<file path="src/rtl/reg_bank_cmd_ctrl.sv">
// rtl/reg_bank_cmd_ctrl.sv - register bank command controller: in-order command FIFO driving bank pins, read responses on a stream
module reg_bank_cmd_ctrl #(
    parameter int ADDR_W     = 8,
    parameter int DATA_W     = 16,
    parameter int FIFO_DEPTH = 4,
    parameter int RD_LATENCY = 1
) (
    input  logic              clk,
    input  logic              reset,
    input  logic              cmd_valid,
    output logic              cmd_ready,
    input  logic              cmd_write,
    input  logic [ADDR_W-1:0] cmd_addr,
    input  logic [DATA_W-1:0] cmd_wdata,
    output logic              rsp_valid,
    input  logic              rsp_ready,
    output logic [DATA_W-1:0] rsp_rdata,
    output logic [ADDR_W-1:0] rsp_addr,
    output logic [ADDR_W-1:0] bank_address,
    output logic [DATA_W-1:0] bank_data_in,
    output logic              bank_rw,
    input  logic [DATA_W-1:0] bank_data_out,
    output logic              busy
);

    localparam int IDX_W = $clog2(FIFO_DEPTH);
    localparam int PTR_W = IDX_W + 1;
    localparam logic [PTR_W-1:0] PTR_ONE  = 1;
    localparam logic [1:0]       CNT_INIT = 2'(RD_LATENCY - 1);

    typedef enum logic [2:0] {IDLE, WR, RD, CAP, RESP} state_t;

    state_t            state;
    logic [1:0]        lat_cnt;
    logic [PTR_W-1:0]  wr_ptr;
    logic [PTR_W-1:0]  rd_ptr;
    logic              fifo_write [FIFO_DEPTH];
    logic [ADDR_W-1:0] fifo_addr  [FIFO_DEPTH];
    logic [DATA_W-1:0] fifo_data  [FIFO_DEPTH];

    logic empty;
    logic full;
    logic push;
    logic pop;
    logic [IDX_W-1:0] wr_idx;
    logic [IDX_W-1:0] rd_idx;

    // Extra pointer MSB separates the full and empty cases when the indices match.
    assign wr_idx    = wr_ptr[IDX_W-1:0];
    assign rd_idx    = rd_ptr[IDX_W-1:0];
    assign empty     = (wr_ptr == rd_ptr);
    assign full      = (wr_ptr[IDX_W] != rd_ptr[IDX_W]) && (wr_idx == rd_idx);
    assign cmd_ready = !full;
    assign push      = cmd_valid && !full;
    assign pop       = (state == IDLE) && !empty;
    assign busy      = (state != IDLE) || !empty;

    always_ff @(posedge clk) begin
        if (push) begin
            fifo_write[wr_idx] <= cmd_write;
            fifo_addr[wr_idx]  <= cmd_addr;
            fifo_data[wr_idx]  <= cmd_wdata;
        end
    end

    always_ff @(posedge clk or negedge reset) begin
        if (!reset) begin
            state        <= IDLE;
            lat_cnt      <= 2'd0;
            wr_ptr       <= '0;
            rd_ptr       <= '0;
            rsp_valid    <= 1'b0;
            rsp_rdata    <= '0;
            rsp_addr     <= '0;
            bank_address <= '0;
            bank_data_in <= '0;
            bank_rw      <= 1'b0;
        end else begin
            if (push) begin
                wr_ptr <= wr_ptr + PTR_ONE;
            end
            if (pop) begin
                rd_ptr <= rd_ptr + PTR_ONE;
            end
            case (state)
                IDLE: begin
                    if (!empty) begin
                        bank_address <= fifo_addr[rd_idx];
                        bank_data_in <= fifo_data[rd_idx];
                        bank_rw      <= fifo_write[rd_idx];
                        lat_cnt      <= CNT_INIT;
                        state        <= fifo_write[rd_idx] ? WR : RD;
                    end
                end
                WR: begin
                    bank_rw <= 1'b0;
                    state   <= IDLE;
                end
                RD: begin
                    if (lat_cnt == 2'd0) begin
                        state <= CAP;
                    end else begin
                        lat_cnt <= lat_cnt - 2'd1;
                    end
                end
                CAP: begin
                    rsp_rdata <= bank_data_out;
                    rsp_addr  <= bank_address;
                    rsp_valid <= 1'b1;
                    state     <= RESP;
                end
                RESP: begin
                    if (rsp_ready) begin
                        rsp_valid <= 1'b0;
                        state     <= IDLE;
                    end
                end
                default: state <= IDLE;
            endcase
        end
    end

endmodule
</file>
<file path="config.mk">
export PLATFORM = ihp-sg13g2
export DESIGN_NAME = reg_bank_cmd_ctrl
export DESIGN_NICKNAME = d
export VERILOG_FILES = /design/src/rtl/reg_bank_cmd_ctrl.sv
export SDC_FILE = /design/constraint.sdc
export NUM_CORES = 1
export LEC_CHECK = 0
export BUFFER_PORTS_ARGS = -buffer_cell sg13g2_buf_2
export CAP_MARGIN = 40
export CORE_ASPECT_RATIO = 1.1
export CORE_MARGIN = 25
export CORE_UTILIZATION = 61
export DETAILED_ROUTE_END_ITERATION = 8
export PLACE_DENSITY_LB_ADDON = 0.08
export SLEW_MARGIN = 0
export SYNTH_ARGS = -nofsm -noshare
export SYNTH_HDL_FRONTEND = slang
export SYNTH_SLANG_ARGS = --single-unit
</file>
<file path="constraint.sdc">
create_clock -name clk -period 3.3 [get_ports clk]
set_clock_uncertainty 0.05 [all_clocks]
set_input_delay 0 -clock clk [delete_from_list [all_inputs] [get_ports clk]]
set_output_delay 0 -clock clk [all_outputs]
set_load 0.02 [all_outputs]
</file>
==> impl_metrics.csv, run 1 <==
group,metric,value,unit
setup_path,critPathBufInv,4,
detailed_routing,drt-vias-per-instance,5.799,
cts,path_clk_slew,0.03,ns
run,cap_viol_max_count,0,
setup_path,timing.critical_path.from_type,"register",
floorplan,io-pin-count,97,
yosys,yosysSeqAreaShare,61.87,%
cts,ctsRootBufferMaster,"sg13g2_buf_8",
cells_and_area,area_growth_syn_to_layout,27.07,%
sta,final_min_period_over_clock_period,58.16,%
setup_path,largest_delay_share_family_worst_path,"buffers and inverters",
grt,grt_antenna_before_repair,0,
status,status,"complete, but fails checks",
sta,fanout_violations,1,
detailed_routing,drtIter0Drc,156,
sta,final-max-slew-violation-count,0,
sta,worst-slew-pin-transition,0.4612,ns
cells_and_area,final_net_count,762,
cts,clkSinkCount,161,
yosys,mean_syn_cell_area,30.64,sq um
yosys,synth-seq-cells,161,
yosys,post_synth_design_cell_area,12750,sq um
grt,globalRoute.totalOverflow,0,
floorplan,rows,39,
yosys,synth-compound-area-share,0.7116,%
detailed_routing,metal3RoutedLength,9.577,mm
floorplan,die-area,37870,sq um
place,post-dp-hpwl,15.33,mm
detailed_routing,wl_metal2,12.29,mm
floorplan,initial_standard_cell_utilization_of_the_core,62.99,%
cts,clock_path_buffers,3,
setup_path,critical_path_peak_fanout,8,
setup_path,timing.critical_path.arrival,2.13,ns
sta,setup_tns_final,0,ns
floorplan,core,20240,sq um
cts,insertion_delay,0.38,ns
cts,htreeDepth,5,
grt,global_route.usage.total,7.903,%
sta,max_slew_margin,81.61,%
grt,grt_pass1_vias,4683,
yosys,synthXorXnorAreaFrac,1.025,%
cts,numCtsBuffers,49,
cells_and_area,antennaDiodeCount,0,
setup_path,critical_path.endpoint_type,"register",
sta,layout_min_cycle_time,1.919,ns
detailed_routing,drc_errors,0,
yosys,post_synth_mux_area_share,28.54,%
detailed_routing,drt_pass1_iterations,4,
sta,report.final.hold_viol_count,0,
worst_hold_path,hp_class,"in -> async",
sta,setup_viol,0,
detailed_routing,postRouteAntennaNets,0,
power,power.density,548.2,nW/um^2
yosys,yosysWarnings,1,
setup_path,worstPathRequired,3.51,ns
yosys,synth_top_flop_cell,"sg13g2_dfrbpq_1",
cells_and_area,postLayoutCoreUtil,80.04,%
yosys,post_synth_and_or_nand_nor_area_fraction,2.434,%
power,p_leak,410.2,nW
setup_path,timing.critical_path.cells,"buf_1 -> buf_1 -> buf_1 -> mux4_1 -> inv_1 -> a21oi_1 -> nor2_1",
floorplan,die-height,201.6,um
power,power.ir.vdd_worst,4069,uV
cts,clock_tree_from_tritoncts,"built",
setup_path,critical_path_class,"reg -> reg",
yosys,synth_comb_area_leader,"multiplexers",
floorplan,chipWidth,187.8,um
yosys,yosys.cell_types.count,27,
detailed_routing,route.metal4.wl,139,um
setup_path,critical-path-slowest-cell,"sg13g2_buf_1",
detailed_routing,wl,22.01,mm
status,failed_checks,"max-fanout violations",
setup_path,critical-path-max-stage-delay,0.43,ns
sta,rsz0062_at_grt,"false",
place,gp_routability_congestion,0.5494,
detailed_routing,drt-wirelength-per-cell,30.74,um
place,port_buffers,96,
floorplan,n_tap_cell,0,
cells_and_area,fillers,662,
setup_path,critPathMostFrequentCell,"sg13g2_buf_1",
grt,global_route_wire_length_before_repair,34.40,mm
cells_and_area,layout-drive-gt1-share,20.95,%
yosys,postSynthCellCount,416,
sta,achievable-frequency,521.0,MHz
detailed_routing,detailroute.via_count,4152,
grt,grt_max_degree,17,
[worst reg2reg max path, stage by stage (launching register included)]
cell,delay [ns]
sg13g2_dfrbpq_1,0.18
sg13g2_buf_1,0.28
sg13g2_buf_1,0.34
sg13g2_buf_1,0.43
sg13g2_mux4_1,0.35
sg13g2_inv_1,0.04
sg13g2_a21oi_1,0.06
sg13g2_nor2_1,0.05
[cells in the mapped netlist (5+ instances only)]
| master | number | area, sq um |
|---|---|---|
| sg13g2_dfrbpq_1 | 161 | 7887 |
| sg13g2_xor2_1 | 5 | 72.58 |
| sg13g2_o21ai_1 | 6 | 54.43 |
| sg13g2_mux4_1 | 25 | 952.6 |
| sg13g2_buf_8 | 6 | 141.5 |
| sg13g2_nand2b_1 | 5 | 45.36 |
| sg13g2_inv_1 | 6 | 32.66 |
| sg13g2_mux2_1 | 148 | 2685 |
| sg13g2_buf_16 | 9 | 408.2 |
| sg13g2_buf_1 | 7 | 50.80 |
| sg13g2_nor2_1 | 5 | 36.29 |
[through the flow]
stage               total power [mW]  instances  area, sq um  worst slack, ns  hold WS (ns)
finish                         8.881        716        16200            1.381        0.1355
global route                   9.260        716        16200            1.173        0.1022
CTS                            8.921        716        16200            1.379        0.1139
detailed placement             6.806        621        13950            1.401        0.1447
global placement               6.731        621        13950            1.415        0.1440
floorplan                      6.326        515        13470            2.089       0.04701
[cell type report]
class	count	area, sq um	area share, %
sequential	161	7887	48.69
multi-input combinational	221	4169	25.74
timing repair buffer	178	1874	11.57
clock buffer	49	1504	9.285
tie	100	725.8	4.480
inverter	6	32.66	0.2016
clock inverter	1	5.443	0.03360
[worst paths after layout]
check	cells past startpoint	to	start	slack, ns
setup / recovery	7	state[1]	rd_ptr[0]	1.38
hold reg to reg	1	state[0]	lat_cnt[1]	0.25
hold / removal	2	bank_data_in[15]	reset	0.14
max in group asynchronous	6	bank_address[0]	reset	2.09
setup reg to reg	7	state[1]	rd_ptr[0]	1.38
min in group clk	3	rsp_rdata[3]	bank_data_out[3]	0.14
[logic make-up (layout without fill, tap and decap cells)]
logic type	Yosys count	in the layout
buffers and inverters	33	234
DFF	161	161
and+or+nand+nor	29	29
AOI/OAI and AO/OA	10	10
other	1	100
xor gates and xnor gates	9	9
muxes	173	173
[routing by layer]
layer   global-route usage, %  share of wire [%]
Metal2                  19.85                 56
Metal3                  12.52                 44
Metal4                      0               0.63
Metal5                      0                  0
[what timing repair did]
item                                   CTS  global route
hold buffers                            45             0
setup buffers                            0             0
resized for setup                        0             0
endpoints found under the hold margin  127             0
[sequential cells by signal, indices dropped and copies added, names as in the netlist]
name and cells:
fifo_data 64, wr_ptr 3, rsp_rdata 16, bank_rw 1, rsp_addr 8, rsp_valid 1
fifo_write 4, fifo_addr 32, state 3, bank_address 8, bank_data_in 16, lat_cnt 2
rd_ptr 3
[report_power, final]
| part | switching, mW | internal (mW) |
|---|---|---|
| combinational | 0.992 | 1.44 |
| clock | 0.619 | 1.44 |
| sequential | 0.362 | 4.03 |
| total | 1.97 | 6.91 |
[cell usage in the layout, fill, tap and decap left out]
cell / instances
sg13g2_dfrbpq_1: 161
sg13g2_nand3_1: 3
sg13g2_nor3_2: 3
sg13g2_or4_1: 1
sg13g2_tiehi: 100
sg13g2_mux2_1: 148
sg13g2_a21oi_1: 4
sg13g2_nand2_1: 4
sg13g2_xnor2_1: 4
sg13g2_buf_1: 37
sg13g2_or3_1: 1
sg13g2_nand4_1: 1
sg13g2_buf_16: 16
sg13g2_xor2_1: 5
sg13g2_buf_2: 96
sg13g2_dlygate4sd3_1: 45
sg13g2_nor4_1: 1
sg13g2_mux4_1: 25
sg13g2_nor4_2: 2
sg13g2_nand3b_1: 1
sg13g2_or2_1: 1
sg13g2_buf_8: 33
sg13g2_nor2_1: 5
sg13g2_nor2b_1: 1
sg13g2_o21ai_1: 6
sg13g2_nand2b_1: 5
sg13g2_inv_1: 7
(Power assumes the default switching activity.)
==> run 2: changes to the inputs <==
Settings changed: CORE_UTILIZATION 61 to 57.
Clock period 3.3 ns to 1.95 ns, I/O delays scaled along.
==> run 2 against run 1 <==
  * The flow still finishes with violations (max-fanout violations)
  * Sequential cell count did not move
  * Die area rose by 5.2%
  * Worst hold slack improved by 0.0063 ns
  * Wire length fell by 6.3%
  * Cell area rose by 0.19%
  * Sequential share of layout area fell by 0.092 points
  * Maximum frequency rose by 20%
  * Utilization fell by 6.3 points
  * First-iteration DRC count fell by 21%
  * Via count fell by 3.2%
==> impl_metrics.csv, run 2 (same netlist as run 1, synthesis figures left out) <==
group,metric,value,unit
grt,grt_max_degree,17,
sta,rsz0062_at_grt,"false",
place,post-place-cells,627,
cts,clock_tree_from_tritoncts,"built",
sta,final_min_period_over_clock_period,82.18,%
cells_and_area,area_growth_syn_to_layout,27.31,%
detailed_routing,drtIter0Drc,124,
grt,globalRoute.busiestLayer,"Metal2",
setup_path,critical_path_peak_fanout,8,
grt,use_metal3,11.32,%
place,post-dp-hpwl,15.08,mm
detailed_routing,drt_pass1_iterations,4,
floorplan,io-pin-count,97,
cells_and_area,finalNonFillerCells,721,
worst_hold_path,hp_class,"in -> reg",
cells_and_area,final_common_cell,"sg13g2_dfrbpq_1",
status,failed_checks,"max-fanout violations",
detailed_routing,detailroute.via_count,4018,
setup_path,critical_path.endpoint_type,"register",
power,power.share.combinational,27.2,%
place,gp_routability_congestion,0.5336,
power,switching_share,21.86,%
setup_path,critical_path_class,"reg -> reg",
sta,setup_tns_final,0,ns
cells_and_area,registers.top_by_ff_count,"fifo_data",
grt,grt_pass1_vias,4570,
detailed_routing,drt-vias-per-instance,5.573,
cells_and_area,mostFrequentLayoutCells,"sg13g2_dfrbpq_1, sg13g2_mux2_1, sg13g2_tiehi, sg13g2_buf_2, sg13g2_dlygate4sd3_1",
setup_path,worstPathRequired,2.15,ns
power,power.ir.vdd_worst,12890,uV
grt,global_route_wire_length_before_repair,32.03,mm
floorplan,die-area,39840,sq um
sta,layout_min_cycle_time,1.603,ns
cts,clkSinkCount,161,
grt,groute.layer.metal4.usage,0,%
floorplan,core,22020,sq um
setup_path,timing.critical_path.arrival,1.80,ns
floorplan,initial_standard_cell_utilization_of_the_core,57.89,%
floorplan,chipWidth,192.6,um
sta,final-max-slew-violation-count,0,
setup_path,timing.critical_path.from_type,"register",
power,cellInternalPower,11.68,mW
cts,numCtsBuffers,49,
detailed_routing,postRouteAntennaNets,0,
cells_and_area,largest_register_ff_count,64,
sta,achievable-frequency,624.0,MHz
grt,globalRoute.totalOverflow,0,
power,p_leak,508.7,nW
power,power.net_switching,3.270,mW
cells_and_area,antennaDiodeCount,0,
place,port_buffers,96,
floorplan,rows,41,
floorplan,die-height,206.9,um
power,totalPowerFinal,14.96,mW
cells_and_area,final_net_count,767,
cts,insertion_delay,0.37,ns
cts,htreeDepth,5,
detailed_routing,drt-wirelength-per-cell,28.61,um
grt,global_route.usage.total,7.107,%
sta,worst-slew-pin-transition,0.4271,ns
sta,setup_viol,0,
cells_and_area,layout-drive-gt1-share,21.08,%
detailed_routing,wl,20.63,mm
sta,hold_slack,0.1418,ns
detailed_routing,drc_errors,0,
sta,max_slew_margin,82.97,%
floorplan,n_tap_cell,0,
sta,fanout_violations,1,
power,p_clk_share,23.3,%
cells_and_area,fillers,847,
run,cap_viol_max_count,0,
cts,clock_path_buffers,3,
grt,grt_use_metal2,17.79,%
power,power.density,921.5,nW/um^2
cts,post_cts_resize_count,0,
cells_and_area,largest_registers,"fifo_data x64, fifo_addr x32",
power,seqPwrFrac,49.6,%
sta,report.final.hold_viol_count,0,
cts,path_clk_slew,0.03,ns
grt,grt_antenna_before_repair,0,
cts,ctsRootBufferMaster,"sg13g2_buf_8",
status,status,"complete, but fails checks",
==> run 2: cell count changes in the layout (fill, tap and decap cells not counted) <==
cell                  previous run  this run
sg13g2_buf_1                    37        41
sg13g2_buf_2                    96        98
sg13g2_dlygate4sd3_1            45        44
==> run 2: layout make-up <==
class                   instances  area [sq um]  area share, %
repair buffers                183          1905          11.74
inverters                       6         32.66         0.2012
tie cells                     100         725.8          4.472
clock inverters                 1         5.443        0.03354
multi-input cells             221          4169          25.69
clock buffers                  49          1504          9.268
flip-flops and latches        161          7887          48.60
==> run 2: worst max-delay path, stage by stage, from the launching register on <==
cell             delay, ns
sg13g2_dfrbpq_1       0.24
sg13g2_xor2_1         0.20
sg13g2_nor3_2         0.13
sg13g2_nor4_2         0.31
sg13g2_buf_1          0.33
sg13g2_mux2_1         0.22
==> run 2: stage by stage <==
step           cell area (sq um)  utilization, %  setup slack (ns)
5_1_grt                    16230           73.71            0.2230
3_5_place_dp               14000           63.59            0.3406
4_1_cts                    16230           73.71            0.3422
2_1_floorplan              13470               -            0.7395
3_3_place_gp               14000           63.59            0.3904
6_report                   16230           73.71            0.3474
==> run 2: worst paths after layout <==
kind                                   from              end  slack [ns]  cells after the start
max                               wr_ptr[1]  fifo_addr[2][5]        0.35                      5
min                        bank_data_out[7]     rsp_rdata[7]        0.14                      3
max reg2reg                       wr_ptr[1]  fifo_addr[2][5]        0.35                      5
min reg2reg                      lat_cnt[1]         state[0]        0.24                      1
max in group asynchronous             reset  bank_address[3]        1.08                      4
min in group asynchronous             reset  bank_data_in[6]        0.22                      2
==> run 2: power by group through the flow <==
stage / Sequential (mW) / Combinational [mW] / Clock (mW)
2_1_floorplan: 7.53 / 3.17 / 0
3_3_place_gp: 7.42 / 3.97 / 0
3_5_place_dp: 7.46 / 4.05 / 0
4_1_cts: 7.43 / 4.13 / 3.52
5_1_grt: 7.56 / 4.38 / 3.67
6_report: 7.41 / 4.06 / 3.48
==> run 2: per-layer routing <==
layer	up-vias	wire length [um]	part of all wire (%)
Metal1	2186	-	-
Metal2	1793	11270	55
Metal3	35	9173	44
Metal4	4	170	0.82
Metal5	-	12	0.058
==> run 2: timing repair <==
| action | 4_1_cts | 5_1_grt |
|---|---|---|
| hold buffers | 44 | 0 |
| setup buffers | 0 | 0 |
| hold endpoints to repair | 126 | 0 |
